===== src/rtl/phoenix_switch_control.sv =====
// phoenix_switch_control
//   Switch allocator for a 5-port XY-routed mesh router.
//   One FSM (IDLE -> ARB -> ROUTE -> ACK) serves header requests.
//     ARB   : picks an input round-robin.
//     ROUTE : computes the XY destination from that input's head flit.
//     ACK   : grants the header and records the crossbar connection.
//   A falling i_sender edge on a connected input tears its connection down.
//
//   Optional build macro: PHOENIX_SC_LOCAL_PRIO_EN
//     When defined, a pending LOCAL header always wins arbitration.
//     Round-robin then applies only among the four mesh ports.
//
// Parameters
//   FLIT_W   flit width in bits (>= 8; the routing target is in bits [7:0])
//   ADDRESS  router address, x = ADDRESS[7:4], y = ADDRESS[3:0]
//
// Ports (port index order EAST=0, WEST=1, NORTH=2, SOUTH=3, LOCAL=4)
//   i_clk      clock
//   i_rst      synchronous reset, active low
//   i_h        header-pending request per input buffer
//   i_sender   input buffer currently transmitting a packet
//   i_data     head flit per input, port p at [p*FLIT_W +: FLIT_W]
//   o_ack_h    one-cycle header grant per input
//   o_free     output port unallocated
//   o_mux_in   input index feeding output o at [3*o +: 3], 7 = none
//   o_mux_out  output index fed by input i at [3*i +: 3], 7 = none
module phoenix_switch_control #(
    parameter int         FLIT_W  = 16,
    parameter logic [7:0] ADDRESS = 8'h11
) (
    input  logic                  i_clk,
    input  logic                  i_rst,
    input  logic [4:0]            i_h,
    input  logic [4:0]            i_sender,
    input  logic [5*FLIT_W-1:0]   i_data,
    output logic [4:0]            o_ack_h,
    output logic [4:0]            o_free,
    output logic [14:0]           o_mux_in,
    output logic [14:0]           o_mux_out
);

    localparam logic [3:0] MY_X  = ADDRESS[7:4];
    localparam logic [3:0] MY_Y  = ADDRESS[3:0];
    localparam logic [2:0] EAST  = 3'd0;
    localparam logic [2:0] WEST  = 3'd1;
    localparam logic [2:0] NORTH = 3'd2;
    localparam logic [2:0] SOUTH = 3'd3;
    localparam logic [2:0] LOCAL = 3'd4;
    localparam logic [2:0] NONE  = 3'd7;

    typedef enum logic [1:0] {IDLE, ARB, ROUTE, ACK} state_t;

    state_t       state_q, state_d;
    logic [2:0]   sel_q, dest_q;
    logic [2:0]   arb_sel, route_dest;
    logic         route_ok;
    logic [7:0]   head;
    logic [4:0]   sender_q;
    logic [4:0]   rel_in, rel_out;
    logic [4:0]   free_q;
    logic [14:0]  mux_in_q, mux_out_q;

    // Payload bits above the routing byte do not influence allocation.
    logic unused_flit_bits;
    assign unused_flit_bits = ^i_data;

    // First requester strictly after 'last', wrapping modulo 5.
    function automatic logic [2:0] rr_next(input logic [4:0] req, input logic [2:0] last);
        logic [2:0] pick;
        logic       found;
        int         p;
        pick  = last;
        found = 1'b0;
        for (int k = 1; k <= 5; k++) begin
            p = (int'(last) + k) % 5;
            if (!found && req[p]) begin
                pick  = 3'(p);
                found = 1'b1;
            end
        end
        return pick;
    endfunction

    always_comb begin
`ifdef PHOENIX_SC_LOCAL_PRIO_EN
        // LOCAL pre-empts; otherwise i_h[4]=0 so the search only sees mesh ports.
        arb_sel = i_h[4] ? LOCAL : rr_next(i_h, sel_q);
`else
        arb_sel = rr_next(i_h, sel_q);
`endif
    end

    // Head flit of the selected input.
    always_comb begin
        head = '0;
        for (int p = 0; p < 5; p++) begin
            if (sel_q == 3'(p)) head = i_data[p*FLIT_W +: 8];
        end
    end

    // XY routing: resolve X first, then Y.
    always_comb begin
        if (head[7:4] > MY_X)      route_dest = EAST;
        else if (head[7:4] < MY_X) route_dest = WEST;
        else if (head[3:0] > MY_Y) route_dest = NORTH;
        else if (head[3:0] < MY_Y) route_dest = SOUTH;
        else                       route_dest = LOCAL;
    end

    // Falling i_sender on a connected input releases its output this cycle.
    always_comb begin
        rel_in  = '0;
        rel_out = '0;
        for (int i = 0; i < 5; i++) begin
            if (sender_q[i] && !i_sender[i] && mux_out_q[3*i +: 3] != NONE) begin
                rel_in[i] = 1'b1;
                for (int o = 0; o < 5; o++) begin
                    if (mux_out_q[3*i +: 3] == 3'(o)) rel_out[o] = 1'b1;
                end
            end
        end
    end

    // An output being released this cycle is still treated as busy, and a
    // mesh input may never be routed back out of its own port.
    always_comb begin
        route_ok = 1'b0;
        for (int o = 0; o < 5; o++) begin
            if (route_dest == 3'(o)) route_ok = free_q[o] && !rel_out[o];
        end
        if (route_dest == sel_q && sel_q != LOCAL) route_ok = 1'b0;
    end

    // FSM: state register
    always_ff @(posedge i_clk) begin
        if (!i_rst) state_q <= IDLE;
        else        state_q <= state_d;
    end

    // FSM: next state
    always_comb begin
        state_d = state_q;
        case (state_q)
            IDLE:    if (|i_h) state_d = ARB;
            ARB:     state_d = (|i_h) ? ROUTE : IDLE;
            ROUTE:   state_d = route_ok ? ACK : IDLE;
            ACK:     state_d = IDLE;
            default: state_d = IDLE;
        endcase
    end

    // FSM: outputs
    always_comb begin
        o_ack_h = '0;
        for (int p = 0; p < 5; p++) begin
            o_ack_h[p] = (state_q == ACK) && (sel_q == 3'(p));
        end
    end

    // Selection and crossbar allocation. Release is applied before the ACK
    // allocation so that a grant on the same input wins its own mux_out entry.
    always_ff @(posedge i_clk) begin
        if (!i_rst) begin
            sel_q     <= LOCAL;
            dest_q    <= NONE;
            sender_q  <= '0;
            free_q    <= '1;
            mux_in_q  <= '1;
            mux_out_q <= '1;
        end else begin
            sender_q <= i_sender;
            if (state_q == ARB && |i_h) sel_q  <= arb_sel;
            if (state_q == ROUTE)       dest_q <= route_dest;
            for (int i = 0; i < 5; i++) begin
                if (rel_in[i]) mux_out_q[3*i +: 3] <= NONE;
                if (rel_out[i]) begin
                    free_q[i]          <= 1'b1;
                    mux_in_q[3*i +: 3] <= NONE;
                end
            end
            if (state_q == ACK) begin
                for (int p = 0; p < 5; p++) begin
                    if (dest_q == 3'(p)) begin
                        free_q[p]          <= 1'b0;
                        mux_in_q[3*p +: 3] <= sel_q;
                    end
                    if (sel_q == 3'(p)) mux_out_q[3*p +: 3] <= dest_q;
                end
            end
        end
    end

    assign o_free    = free_q;
    assign o_mux_in  = mux_in_q;
    assign o_mux_out = mux_out_q;

endmodule


===== config.mk =====
export PLATFORM = asap7
export DESIGN_NAME = phoenix_switch_control
export DESIGN_NICKNAME = d
export VERILOG_FILES = /design/src/rtl/phoenix_switch_control.sv
export SDC_FILE = /design/constraint.sdc
export NUM_CORES = 1
export LEC_CHECK = 0
export ABC_CLOCK_PERIOD_IN_PS = 447
export BUFFER_PORTS_ARGS = -buffer_cell BUFx2_ASAP7_75t_R
export CAP_MARGIN = 20
export CELL_PAD_IN_SITES_DETAIL_PLACEMENT = 1
export CELL_PAD_IN_SITES_GLOBAL_PLACEMENT = 1
export CORE_ASPECT_RATIO = 0.5
export CORE_MARGIN = 2
export CORE_UTILIZATION = 42
export CORNER = BC
export CTS_BUF_LIST = BUFx8_ASAP7_75t_R BUFx16f_ASAP7_75t_R
export CTS_CLUSTER_DIAMETER = 15
export DETAILED_ROUTE_END_ITERATION = 8
export PLACE_DENSITY_LB_ADDON = 0.3
export SETUP_SLACK_MARGIN = 30.0
export SYNTH_ARGS = -nofsm -noshare
export SYNTH_HDL_FRONTEND = slang
export SYNTH_SLANG_ARGS = --single-unit

===== constraint.sdc =====
# times in ps, capacitances in fF
create_clock -name i_clk -period 447 [get_ports i_clk]
set_clock_uncertainty 20 [all_clocks]
set_input_delay 89.4 -clock i_clk [delete_from_list [all_inputs] [get_ports i_clk]]
set_output_delay 89.4 -clock i_clk [all_outputs]
set_load 2 [all_outputs]

Yosys cells after proc, flatten, opt, wreduce, memory -nomap -nowiden:

Cells that the tools add are included.

* logic and storage cells: 232
* register bits after elaboration: 48
* output and inout port bits: 40
* latch bits: 0
* RAM bits: 0
* input port bits: 92
* memories kept: 0
* memory bits (read-only): 0

* add/sub/neg operators: 5
* magnitude comparators: 9
* equality and inequality tests: 43
* shifts and indexed selects: 0
* multiply operators: 0
* divide/modulo/power cells: 5
* bitwise logic cells: 0
* muxes and demuxes: 111
* reduce and logical (&&, ||, !) cells: 52

Operators with widths (number)
* $lt A32 B5 Y1 const B: 5
* $mod A32 B4 Y32 const B: 5
* $mux W3: 29
* $mux W1: 60
* $eq A3 B2 Y1 const B: 16
* $mux W8: 5
* $mux W15: 2
* $mux W5: 6
* $logic_and A1 B1 Y1: 26
* $eq A3 B1 Y1 const B: 8
* $eq A3 B3 Y1 const B: 8
* $logic_not A3 Y1: 8
* $ne A3 B3 Y1 const B: 6
* $bmux W1 S3: 5
* $logic_not A1 Y1: 14
* $add A3 B2 Y4 const B: 2
* $add A3 B3 Y4 const B: 2
* $gt A4 B1 Y1 const B: 2
* $lt A4 B1 Y1 const B: 2
* $pmux W2 S4: 1
* $mux W2: 3
* $reduce_bool A5 Y1: 1
* $reduce_or A5 Y1: 1
* $add A3 B1 Y4 const B: 1
* other kinds (6): 7

Longest topological paths before layout:

Gate-level depths: netlist of the first run.

* word-level depth: 22
* depth in mapped cells: 11
* mapped depth without buffers: 9

Worst setup path after synthesis of the first run:

Ideal clock, no wire load.

* path kind: input port to flip-flop
* start: input port i_h[4]
* end: register sel_q[0]
* stages on the path: 9
* arrival time: 311.4 ps
* buffers on the path: 1
* slack: 105.5 ps
* data required time: 416.9 ps
* setup time: 10.1 ps
* path through: BUFx3 OR4x1 OA31x2 OA22x2 AND3x1 OR4x1 OA211x2 OA211x2 AO33x2

* longest elaborated chain between the ends: 17
* elaborated cells on any way between the ends: 35
* classes of those cells: mux: 23; reduce/logical: 12

Ends and longest elaborated chain
* start: declaration: line 33 `input logic [4:0] i_h,`
* $bmux W1 S3: line 76 `if (!found && req[p]) begin`
* $mux W1 (not written as such) (2 in a row): line 76
* $mux W1: line 76
* $logic_not A1 Y1: line 76
* $logic_and A1 B1 Y1: line 76
* $mux W1: line 76
* $logic_not A1 Y1: line 76
* $logic_and A1 B1 Y1: line 76
* $mux W1: line 76
* $logic_not A1 Y1: line 76
* $logic_and A1 B1 Y1: line 76
* $mux W1: line 76
* $logic_not A1 Y1: line 76
* $logic_and A1 B1 Y1: line 76
* $reduce_bool A5 Y1 (no line)
* $reduce_and A2 Y1 (no line)
* end signal: assignment: line 172 `if (state_q == ARB && |i_h) sel_q <= arb_sel;`
* end: declaration: line 54 `logic [2:0] sel_q, dest_q;`

Several ways; a longest one is shown, not always the timed one. The select of a mux whose other input is x is not followed.
A chain may end at the register's enable or synchronous reset.

Worst setup path after layout of the first run:

* start: register sel_q[1]
* end: output port o_ack_h[1]

* longest elaborated chain between the ends: 2

Ends and longest elaborated chain
* $eq A3 B1 Y1: line 156 `o_ack_h[p] = (state_q == ACK) && (sel_q == 3'(p));`
* $logic_and A1 B1 Y1: line 156
* end: declaration: line 36 `output logic [4:0] o_ack_h,`

Every way passes these cells.

==> results of run 1 <==
worst max-delay path, delay by kind of cell, from the launching register on:
family                 cells  cell delay (ps)
buffers and inverters      3               84
flip-flops                 1               75
AND/OR/NAND/NOR            2               67
layout by cell type, fill, tap and decap left out, types with 2 or more instances in the layout:
| cell type | count |
|---|---|
| AO221x1 | 4 |
| OA211x2 | 10 |
| DFFHQNx1 | 48 |
| OR2x2 | 11 |
| AOI211x1 | 2 |
| AOI21x1 | 6 |
| OAI21x1 | 6 |
| OA22x2 | 4 |
| NOR2x1 | 17 |
| OAI22x1 | 3 |
| MAJx2 | 2 |
| OA21x2 | 9 |
| INVx1 | 62 |
| OA33x2 | 2 |
| OR5x1 | 4 |
| AO33x2 | 2 |
| AND3x1 | 49 |
| BUFx2 | 91 |
| BUFx3 | 6 |
| AND4x1 | 17 |
| AOI221x1 | 2 |
| OR3x1 | 19 |
| AND2x2 | 17 |
| OR4x1 | 19 |
| NAND2x1 | 55 |
| XNOR2x2 | 2 |
| AO22x1 | 2 |
| BUFx8 | 6 |
| AO21x1 | 50 |
| AO32x1 | 5 |
path summary, 6_finish.rpt:
check,startpoint,to,slack (ps),depth (start not counted)
setup reg to reg,sel_q[1],sel_q[0],86,8
hold / removal,o_free[4],o_free[4],25,2
setup / recovery,sel_q[1],o_ack_h[1],70,5
hold reg to reg,o_free[4],o_free[4],25,2
flip-flops by register name, summed over array words and instances, names as in the netlist:
signal	cells
o_mux_out	15
sel_q	3
dest_q	3
state_q	2
sender_q	5
o_mux_in	15
o_free	5
power by group through the flow:
stage | logic, mW | registers, mW | clock network (mW)
final | 0.561 | 0.223 | 0.116
after global routing | 0.585 | 0.225 | 0.122
after CTS | 0.559 | 0.224 | 0.118
after detailed placement | 0.558 | 0.229 | 0
after global placement | 0.553 | 0.229 | 0
after floorplan | 0.548 | 0.199 | 0
logic make-up (layout without fill, tap and decap cells):
logic type               count (synthesis)  in the layout
buffers and inverters                   87            167
AO/OA/AOI/OAI                          111            111
flip-flops                              48             48
AND/OR/NAND/NOR                        211            211
adder cells (fa/ha/maj)                  2              2
XOR/XNOR                                 3              3
final cells by class:
type | count | area share (%)
multi-input combinational | 327 | 54.9
sequential | 48 | 23.6
timing repair buffer | 97 | 12.1
inverter | 62 | 4.68
tap | 56 | 2.76
clock buffer | 6 | 1.77
clock inverter | 2 | 0.148
metal layers:
| metal | vias to the layer above | routed length [um] |
|---|---|---|
| M3 | 247 | 605 |
| M5 | 0 | 48 |
| M4 | 43 | 164 |
| M7 | - | 0 |
| M6 | 0 | 0 |
| M2 | 2415 | 581 |
| M1 | 1786 | - |
stage by stage:
stage	hold WS, ps	util [%]	instance area, um2
5_1_grt	26.4	50.2	59.2
4_1_cts	25.2	50.2	59.2
3_5_place_dp	24.7	49.2	58.1
2_1_floorplan	23.2	-	51.5
6_report	25.2	50.2	59.2
3_3_place_gp	24.1	49.2	58.1
==> flow_results.org, run 1 <==
** STA
- Fin. max-slew vios :: 0
- Relative slew slack :: 65.3%
- Final Worst Setup Slack :: 70.2 ps
- Worst slew pin tran :: 111 ps
- Final-layout setup total negative slack :: 0 ps
- Static timing analysis puts the maximum clock frequency at about 2.7 GHz.
- Crit path time final :: about 380 ps
- The count of final hold-check violations came to 0.
- Final clock period utilization by the worst path :: 84.3%
- RSZ-0062 raised after global routing :: no
- Number of failing setup endpoints in the final timing report :: 0

** Clock tree
- Maximum count of clock buffers along a single path :: 2
- Post-CTS sizing :: 0
- Root buf cell :: BUFx8
- Clock transition at the registers of the reported paths :: between 10 and 15 ps
- Cts-stage hold buffer count :: 0
- At the later pin of the worst-skew pair, clock insertion delay measures about 38 ps.
- Clock buffers created by TritonCTS :: 5
- In this run the number of H-tree levels came out at 2.
- In this run the post-CTS setup repair buffer count came out at 0.
- TritonCTS clock tree :: built
- Clock tree synthesis found a total of 48 sinks.

** GRT
- Entering global routing, the biggest net connects 33 pins.
- Number of global-route vias before repair :: between 4000 and 5000
- Global routing used around 17% of the available M2 tracks.
- Global-route wire length before repair :: roughly 2200 um
- Global routing's busiest layer :: M2
- Global routing used between 10% and 20% of the available M3 tracks.
- Remaining Overflow, GRT :: 0
- Global routing consumed, on the M4 layer, under 10% of the routing resources.
- In the global route stage, overall resource usage came out at roughly 7%.

** Floorplanning
- The die is around 12 um tall.
- The initial utilization of the core area, before any placement, comes to approximately 44%.
- The floorplan step defined a die boundary enclosing between 200 and 250 um2.
- Core Footprint :: roughly 120 um2
- The floorplan step set the die width to roughly 20 um.
- The floorplan has 28 rows.
- Top-level port count :: 132

** Hold path
- Class of the tightest hold or removal check :: register to register

** Pwr
- Areal power density over the cells :: between 15000 and 20000 nW/um2
- Of the total power, combinational logic draws 62.3%.
- The internal power of the cells totals between 0.4 and 0.5 mW.
- Of the total power, the clock network draws around an eighth.
- The analysis attributes to cell leakage a power of roughly 42 nW.
- Portion of total power attributed to sequential cells :: 24.8%
- IR drop worst, VDD :: 4800 uV
- Net switching power :: 0.401 mW
- Final Power :: approximately 0.9 mW
- Switching share of total power :: 44.5%

** Route
- Initial detailed-routing violation count :: between 100 and 150
- The count of nets left with antenna violations once routing finished came out at 0.
- Post-route DRC :: 0
- Detail-routed via count per cell :: ~7.5
- Length of the first detailed-routing pass in iterations :: 4
- Summing over every cut layer, the via total after detailed routing is ~4500.
- Routed Wire Length :: between 1000 and 1500 um
- Final routed wire length divided by cell count :: ~2.3 um

** Layout
- After filler insertion, the fill cell instance count of the layout stands at 896.
- For this run, the post-layout net count is 633.
- Post-synthesis to final-layout area growth :: 14.9%
- Register area :: 14.0 um2
- The multi-input combinational cells in the finished layout cover a total of 32.5 um2.
- The repair_antennas step left the layout with diodes totalling 0.
- Count of non-filler cells in the finished layout :: between 500 and 600
- Fraction of final layout cells sized beyond drive strength 1 :: roughly 31%

** Logic synthesis
- Post-synthesis simple-gate area fraction :: approximately 37%
- After synthesis the netlist holds a flip-flop and latch count of 48.
- For this run, the leading register cell type out of synthesis is DFFHQNx1.
- After Yosys synthesis, XOR and XNOR cells account for 0.934% of the synthesized area.
- Most frequently used cell type in the post-synthesis netlist :: INVx1
- Synthesis warning total :: 1
- Top area cells in the synthesized netlist :: DFFHQNx1 27%, NAND2x1 9.3%, AO21x1 8.5%, AND3x1 8.3%, INVx1 5.1%
- Post-synth ARST share :: 0%
- Post-synthesis instance area :: a little over 50 um2
- After Yosys synthesis, full adders, half adders and majority gates account for less than 1% of the synthesized area.
- Sequential share of the synthesized area :: a little over a quarter
- Summing the areas of all compound-gate instances in the mapped netlist gives roughly a quarter of the synthesized area.
- The commonest cells after synthesis are 60 x INVx1, 55 x NAND2x1, 50 x AO21x1.
- The biggest area contributor in the post-synthesis netlist is DFFHQNx1.
- By area, the combinational part of the netlist is dominated by simple AND/OR/NAND/NOR gates.
- The number of different library cells used by synthesis comes to 41.
- The top cell type by area accounts for a little over a quarter of the synthesized area.
- Number of instances in the synthesized netlist :: approximately 460
- Synth Net Count :: 554
- Per-instance average area after synthesis :: around 0.11 um2

** Flow run
- Max-cap violations in this run came to 0.

** Worst setup path
- The critical path goes through INVx2, OR3x1, OR3x1, INVx1, BUFx2.
- Most common cell type on the critical path :: OR3x1
- At the worst endpoint, the required time is around 340 ps.
- Setup crit start kind :: register
- Data on the critical path arrives at its endpoint at 267 ps.
- The largest single stage delay on the critical path is approximately 75 ps.
- The critical path is of the register to output port type.
- Setup crit end kind :: output port
- Along the worst path, the maximum fanout reaches 19.
- Slowest cell on the critical path :: DFFHQNx1

** Status
- Run status :: finished, final reports clean

** Place
- The congestion estimate from routability-driven global placement came to about 0.56.
- Post-DP HPWL :: ~1100 um
- Worst slack after detailed placement :: 81.9 ps
- Post-placement cell count :: 590
- IO buf count :: 91
No activity file was read; power rests on OpenSTA's default activity.
==> run 2: changes to the inputs <==
--- a/config.mk
+++ b/config.mk
@@ -5,14 +5,14 @@
 export SDC_FILE = /design/constraint.sdc
 export NUM_CORES = 1
 export LEC_CHECK = 0
-export ABC_CLOCK_PERIOD_IN_PS = 447
+export ABC_CLOCK_PERIOD_IN_PS = 365
 export BUFFER_PORTS_ARGS = -buffer_cell BUFx2_ASAP7_75t_R
 export CAP_MARGIN = 20
 export CELL_PAD_IN_SITES_DETAIL_PLACEMENT = 1
 export CELL_PAD_IN_SITES_GLOBAL_PLACEMENT = 1
 export CORE_ASPECT_RATIO = 0.5
 export CORE_MARGIN = 2
-export CORE_UTILIZATION = 42
+export CORE_UTILIZATION = 39
 export CORNER = BC
 export CTS_BUF_LIST = BUFx8_ASAP7_75t_R BUFx16f_ASAP7_75t_R
 export CTS_CLUSTER_DIAMETER = 15
==> constraint.sdc (replaced) <==
# times in ps, capacitances in fF
create_clock -name i_clk -period 365 [get_ports i_clk]
set_clock_uncertainty 20 [all_clocks]
set_input_delay 73 -clock i_clk [delete_from_list [all_inputs] [get_ports i_clk]]
set_output_delay 73 -clock i_clk [all_outputs]
set_load 2 [all_outputs]
==> run 2 against run 1 <==
  * Global-route usage fell by 0.45 points
  * Count of clock-buffer cells in the layout rose by 1
  * Utilization fell by 3.2 points
  * First-iteration DRC count fell by 31%
  * Final area rose by 0.76%
  * Wire length rose by 0.14%
  * Non-clock buffer count rose by 1
  * Combinational power rose by 25%
  * Die area rose by 5.6%
  * Worst setup slack got worse by 29 ps
  * Total power rose by 25%
  * Via count rose by 0.47%
==> flow_results.org, run 2 (synthesis gave the netlist of run 1 again) <==
** Route
- For this block, the routed nets add up to around 1400 um of wire.
- Detailed-route via count :: 4512
- Dividing the detail-routed wire length by the instance count gives 2.33 um.
- After detailed routing, the number of remaining DRC violations is 0.
- Length of the first detailed-routing pass in iterations :: 3
- Detail-routed via count per cell :: roughly 7.5
- Antenna violation net count after detailed routing :: 0
- In this run, the number of DRC markers left after iteration 0 of detailed routing was 97.

** Place
- IO buf count :: 91
- The congestion estimate from routability-driven global placement came to between 0.5 and 0.6.
- Post-placement cell count :: 593
- Post-DP HPWL :: about 1100 um

** STA
- Final-layout setup total negative slack :: 0 ps
- The count of final hold-check violations came to 0.
- Setup repair after global routing left no endpoint under its margin.
- Relative slew slack :: between 50% and 60%
- Fmax :: between 3 and 4 GHz
- The final max-slew violation count was 0.
- Final clock period utilization by the worst path :: just under 90%
- Setup violations remaining at the end of the flow were counted as 0.
- For the finished layout, the period the worst path requires is between 300 and 400 ps.
- At the pin with the least slew margin, the transition time is 145 ps.

** GRT
- The number of global-route vias before repair is about 4200.
- Pin count of the biggest net entering global routing :: 49
- Tot GR Track Use :: under 10%
- The first global-routing pass estimated roughly 2200 um of wire.
- Global routing finished with a remaining overflow of 0.

** Hold path
- In this run the worst hold path is classified as register to register.

** Clock tree
- Maximum count of clock buffers along a single path :: 2
- The tree is rooted in a BUFx8.
- Number of H-tree levels :: 2
- TritonCTS built the clock tree.
- The number of hold buffers added after CTS was 0.
- Insertion delay of the later-clocked pin in the worst-skew pair :: roughly 38 ps
- After clock tree synthesis, the clock-pin slew on the worst setup and hold paths is around 14 ps.
- Clock buffers created by TritonCTS :: 5
- Number of sinks on the clock net :: 48

** Pwr
- VDD sags by at most around 4600 uV.
- For this design the ratio of total power to cell area is roughly 19000 nW/um2.
- For this design the static power due to leakage is roughly 42 nW.

** Worst setup path
- Along the worst path, the maximum fanout reaches 19.
- The critical path is of the register to output port type.
- Setup crit start kind :: register
- On the critical path, the stage with the largest delay is an instance of DFFHQNx2.
- Most common cell type on the critical path :: OR3x1
- Setup crit end kind :: output port
- STA puts the critical path data required time at between 200 and 300 ps.
- Together, buffers and inverters on the worst path number 3.
- Top delay family on crit path :: buffers and inverters
- Chain of cells forming the critical path :: INVx3, OR3x1, OR3x1, INVx1, BUFx2
- On the worst path, the slowest cell contributes a delay of just under 60 ps.
- STA puts the critical path data arrival time at between 200 and 250 ps.

** Floorplanning
- DIE WIDTH :: between 20 and 25 um
- Starting Density :: between 40% and 50%
- Die footprint :: approximately 250 um2
- Core Footprint :: around 130 um2
- Row count :: 29
- Top-level port count :: 132
- From bottom edge to top edge, the die measures 12.1 um.

** Status
- The run finished with clean final reports.

** Layout
- Commonest cells after routing, fill and taps aside :: 91 x BUFx2, 60 x INVx1, 55 x NAND2x1, 50 x AO21x1, 49 x AND3x1
- Cells with a size suffix above 1 make up a little under a third of the layout.
- Most common cell after layout, fill and taps aside :: BUFx2
- NumNets Final :: between 600 and 700
- The count of cells in the finished layout, fillers not included, comes to between 600 and 700.
- The number of antenna diodes in the final layout is 0.
- Compared with the post-synthesis result, the final layout area differs by 15.7%.

** Flow run
- The tool flagged a number of max-cap violations equal to 0.
[run 2: changes by cell type in the layout (fill, tap and decap cells not counted), sizes merged]
cell,before,now
INV,64,63
BUF,103,105
[run 2: cell type report]
| cell class | instances | area (um2) |
|---|---|---|
| sequential | 48 | 14.0 |
| fill | 934 | 67.2 |
| multi-input combinational | 327 | 32.5 |
| clock buffer | 7 | 1.22 |
| clock inverter | 1 | 0.0729 |
| timing repair buffer | 98 | 7.36 |
| tap | 58 | 1.69 |
| inverter | 62 | 2.78 |
[run 2: repair_timing]
| action | 4_1_cts | 5_1_grt |
|---|---|---|
| setup buffers | 0 | 0 |
| resized for setup | 2 | 0 |
| endpoints found under the setup margin | 2 | 0 |
[run 2: metrics by stage]
| stage | utilization [%] | hold slack [ps] | setup slack, ps | power (mW) | instance area [um2] |
|---|---|---|---|---|---|
| floorplan | - | 23.2 | 39.9 | 0.916 | 51.5 |
| global placement | 46.0 | 24.1 | 21.2 | 0.968 | 58.3 |
| detailed placement | 46.0 | 24.9 | 20.0 | 0.971 | 58.3 |
| CTS | 47.0 | 25.2 | 40.9 | 1.12 | 59.6 |
| global route | 47.0 | 26.8 | 32.2 | 1.17 | 59.6 |
| finish | 47.0 | 25.0 | 40.9 | 1.12 | 59.6 |
[run 2: metal layers]
layer	GRT usage, %	wire [um]	vias to the layer above	part of all wire (%)
M4	3.21	163	48	12
M2	16.4	602	2416	43
M3	11.7	587	258	42
M6	0	0	0	0
M1	-	-	1788	-
M5	1.69	49	2	3.5
M7	0	0	-	0
[run 2: where the power goes]
part	switching (mW)	internal [mW]
clock network	0.0691	0.0882
registers	0.0386	0.228
logic	0.386	0.313
[run 2: final timing paths]
kind / slack [ps] / to / depth (start not counted) / from
worst max-delay path: 41 / o_ack_h[1] / 5 / sel_q[1]
worst min-delay path: 25 / o_free[4] / 2 / o_free[4]
worst max register to register: 43 / sel_q[0] / 9 / sel_q[1]
worst min register to register: 25 / o_free[4] / 2 / o_free[4]
[run 2: tightest hold or removal path, cell delays in order, from the launching register on]
cell and delay, ps:
DFFHQNx1 38, AO21x1 14, NAND2x1 5
==> run 3: changes to the inputs <==
--- a/config.mk
+++ b/config.mk
@@ -17,7 +17,7 @@
 export CTS_BUF_LIST = BUFx8_ASAP7_75t_R BUFx16f_ASAP7_75t_R
 export CTS_CLUSTER_DIAMETER = 15
 export DETAILED_ROUTE_END_ITERATION = 8
-export PLACE_DENSITY_LB_ADDON = 0.3
+export PLACE_DENSITY = 0.87
 export SETUP_SLACK_MARGIN = 30.0
 export SYNTH_ARGS = -nofsm -noshare
 export SYNTH_HDL_FRONTEND = slang
==> run 3 against run 2 <==
  * Hold slack barely moved
  * Cell count is 0.50% higher
  * Sequential cell count unchanged
  * Register-to-register slack worse by 4 ps
  * Critical path type unchanged
  * Clock power is 6% higher
  * Maximum frequency is 1.2% lower
==> flow_results.org, run 3 (synthesis gave the netlist of run 1 again) <==
** Status
- Run status :: finished, final reports clean

** Pwr
- Sequential cells burn around a quarter of the power.
- Fraction of power consumed by combinational cells :: 61.3%
- In this run the power density over the cells is about 19000 nW/um2.
- IR analysis of the VDD net gives a maximum drop of approximately 4400 uV.
- The internal power of the cells totals around 0.64 mW.
- In this run the power spent charging and discharging nets is ~0.50 mW.
- Switching share of total power :: between 40 and 50%
- In this run, the clock network consumes between 10% and 20% of the power.
- The analysis attributes to cell leakage a power of around 42 nW.

** GRT
- In the global route stage, overall resource usage came out at under 10%.
- The total overflow left after global routing is 0.
- Entering global routing, the biggest net connects 49 pins.
- Number of global-route vias before repair :: around 4400
- Global-route wire length before repair :: 2190 um

** STA
- Number of hold violations in the final report :: 0
- Dividing the final minimum period by the clock period gives between 80% and 90%.
- Fin. max-slew vios :: 0
- Relative slew slack :: a little under three fifths
- Worst slew pin tran :: approximately 140 ps
- After layout, the worst setup slack is around 37 ps.
- Setup violations remaining at the end of the flow were counted as 0.
- Fmax :: slightly above 3 GHz
- Worst hold margin :: about 25 ps
- Setup repair after global routing left no endpoint under its margin.
- The clock period could shrink to between 300 and 400 ps.
- Final-layout setup total negative slack :: 0 ps

** Worst setup path
- In this run the critical register-to-register path is launched from sel_q[0].
- The slowest stage of the critical path belongs to the cell DFFHQNx2.
- Tracing the worst setup path back leads to its startpoint at sel_q[1].
- Worst-path fanout max :: 12
- The worst setup path is captured at an output port.
- Worst reg-to-reg setup slack :: between 30 and 40 ps
- End of the worst register-to-register path :: sel_q[0]
- Chain of cells forming the critical path :: BUFx3, AND3x1, NAND2x1, INVx1, BUFx2
- Data arrives at the worst endpoint at 235 ps.
- Endpoint of the most critical setup path :: o_ack_h[4]
- Worst Reg-to-Reg Cells :: 8
- The worst setup path is of the register to output port kind.
- Setup crit start kind :: register
- At the worst endpoint, the required time is roughly 270 ps.
- Delay of the slowest cell on the worst path :: around 60 ps

** Layout
- Register area :: 14.0 um2
- After the last flow step, the layout net total stands at approximately 640.
- Fraction of final layout cells sized beyond drive strength 1 :: 32.4%
- Design area :: about 60 um2
- For this run, the share of the core covered by cells in the final layout is 47.3%.
- Multi-input combinational cell area :: 32.5 um2
- Most common cell after layout, fill and taps aside :: BUFx2
- Commonest cells after routing, fill and taps aside :: 91 x BUFx2, 59 x INVx1, 55 x NAND2x1, 50 x AO21x1, 49 x AND3x1
- Filler instances :: 938
- Post-synthesis to final-layout area growth :: 16.3%
- Number of diodes added for antenna fixing :: 0

** Place
- Routability cong. :: about 0.55
- IO buf count :: 91
- Detailed placement ended at an HPWL of roughly 1100 um.
- The placed instances occupy a cell area of between 50 and 60 um2.
- Worst slack after detailed placement :: about 22 ps

** Clock tree
- Clock buffers created by TritonCTS :: 5
- Root buf cell :: BUFx8
- The tree built by TritonCTS fans out to 48 sinks.
- Insertion delay of the later-clocked pin in the worst-skew pair :: roughly 39 ps
- Clock-pin slew was measured on the worst setup and hold paths at roughly 16 ps.
- Number of H-tree levels :: 2
- Cts-stage hold buffer count :: 0
- Number of setup buffers added after CTS :: 0
- The longest clock path from root to sink contains 2 buffers.
- TritonCTS clock tree :: built

** Route
- The routed design uses about 660 um of M3 wire.
- After the first detailed-routing iteration, the DRC count stood at 98.
- Detailed-route via count :: approximately 4600
- Length of the first detailed-routing pass in iterations :: 4
- Detail-routed via count per cell :: between 7 and 8
- Highest routed metal layer :: M5
- Dividing the detail-routed wire length by the instance count gives 2.37 um.
- Once detail routing completed, the nets flagged for antenna violations numbered 0.
- Routed Wire Length :: between 1000 and 1500 um
- Post-route DRC :: 0
- After detailed routing, the M4 layer carries ~160 um of wire.
- Total routed wire length on the M2 layer :: about 560 um

** Floorplanning
- The floorplan step defined a die boundary enclosing ~250 um2.
- Top-level port count :: approximately 130
- In this run the core area contains 29 standard-cell rows.
- Core Footprint :: 127 um2
- Die outline height :: ~12 um
- The floorplan step set the die width to around 20 um.
- For this configuration, the core starts out at a cell density of between 40 and 50%.

** Flow run
- Number of max-capacitance violations reported :: 0

** Hold path
- The tightest min-delay check is of the register to register type.
run 3: cell types whose count changed in the layout (fill, tap and decap cells not counted):
cell | previous run | this run
BUFx3 | 5 | 9
BUFx8 | 7 | 5
INVx2 | 0 | 2
BUFx16f | 0 | 1
BUFx6f | 2 | 1
DFFHQNx1 | 47 | 46
DFFHQNx2 | 1 | 2
INVx1 | 60 | 59
INVx3 | 2 | 1
INVx6 | 0 | 1
run 3: worst max-delay path: cells and delay by family (launching register included):
family,cells,cell delay [ps]
buffers and inverters,3,69
DFF,1,60
and+or+nand+nor,2,61
run 3: repair_timing:
action	4_1_cts	5_1_grt
endpoints found under the hold margin	0	0
setup endpoints to repair	0	5
resized for setup	0	3
run 3: how the worst min path moves through the flow:
| stage | to | start | slack, ps | cells past startpoint |
|---|---|---|---|---|
| floorplan | o_free[0] | o_free[0] | 23 | 2 |
| global placement | o_free[4] | o_free[4] | 24 | 2 |
| detailed placement | o_free[4] | o_free[4] | 24 | 2 |
| CTS | o_free[4] | o_free[4] | 25 | 2 |
| global route | o_free[4] | o_free[4] | 27 | 2 |
| finish | o_free[4] | o_free[4] | 25 | 2 |
run 3: layout make-up:
type / instances / share of cell area, %
Clock buffer: 6 / 1.99
Clock inverter: 2 / 0.316
Inverter: 62 / 4.64
Multi-Input combinational cell: 327 / 54.2
Sequential cell: 48 / 23.4
Tap cell: 58 / 2.82
Timing Repair Buffer: 101 / 12.6
run 3: metrics by stage:
stage | power [mW] | std cells
detailed placement | 0.978 | 596
CTS | 1.14 | 604
global placement | 0.967 | 596
floorplan | 0.916 | 462
finish | 1.14 | 604
global route | 1.18 | 604
run 3: power by group through the flow:
| stage | logic, mW | registers [mW] | clock network [mW] |
|---|---|---|---|
| floorplan | 0.672 | 0.244 | 0 |
| global placement | 0.688 | 0.279 | 0 |
| detailed placement | 0.698 | 0.280 | 0 |
| CTS | 0.699 | 0.273 | 0.167 |
| global route | 0.727 | 0.278 | 0.174 |
| finish | 0.700 | 0.275 | 0.167 |
run 3: per-layer routing:
layer	vias to the layer above	track usage (%)
M1	1794	-
M2	2487	15.3
M3	261	13.0
M4	51	2.64
M5	0	1.77
M6	0	0
M7	-	0
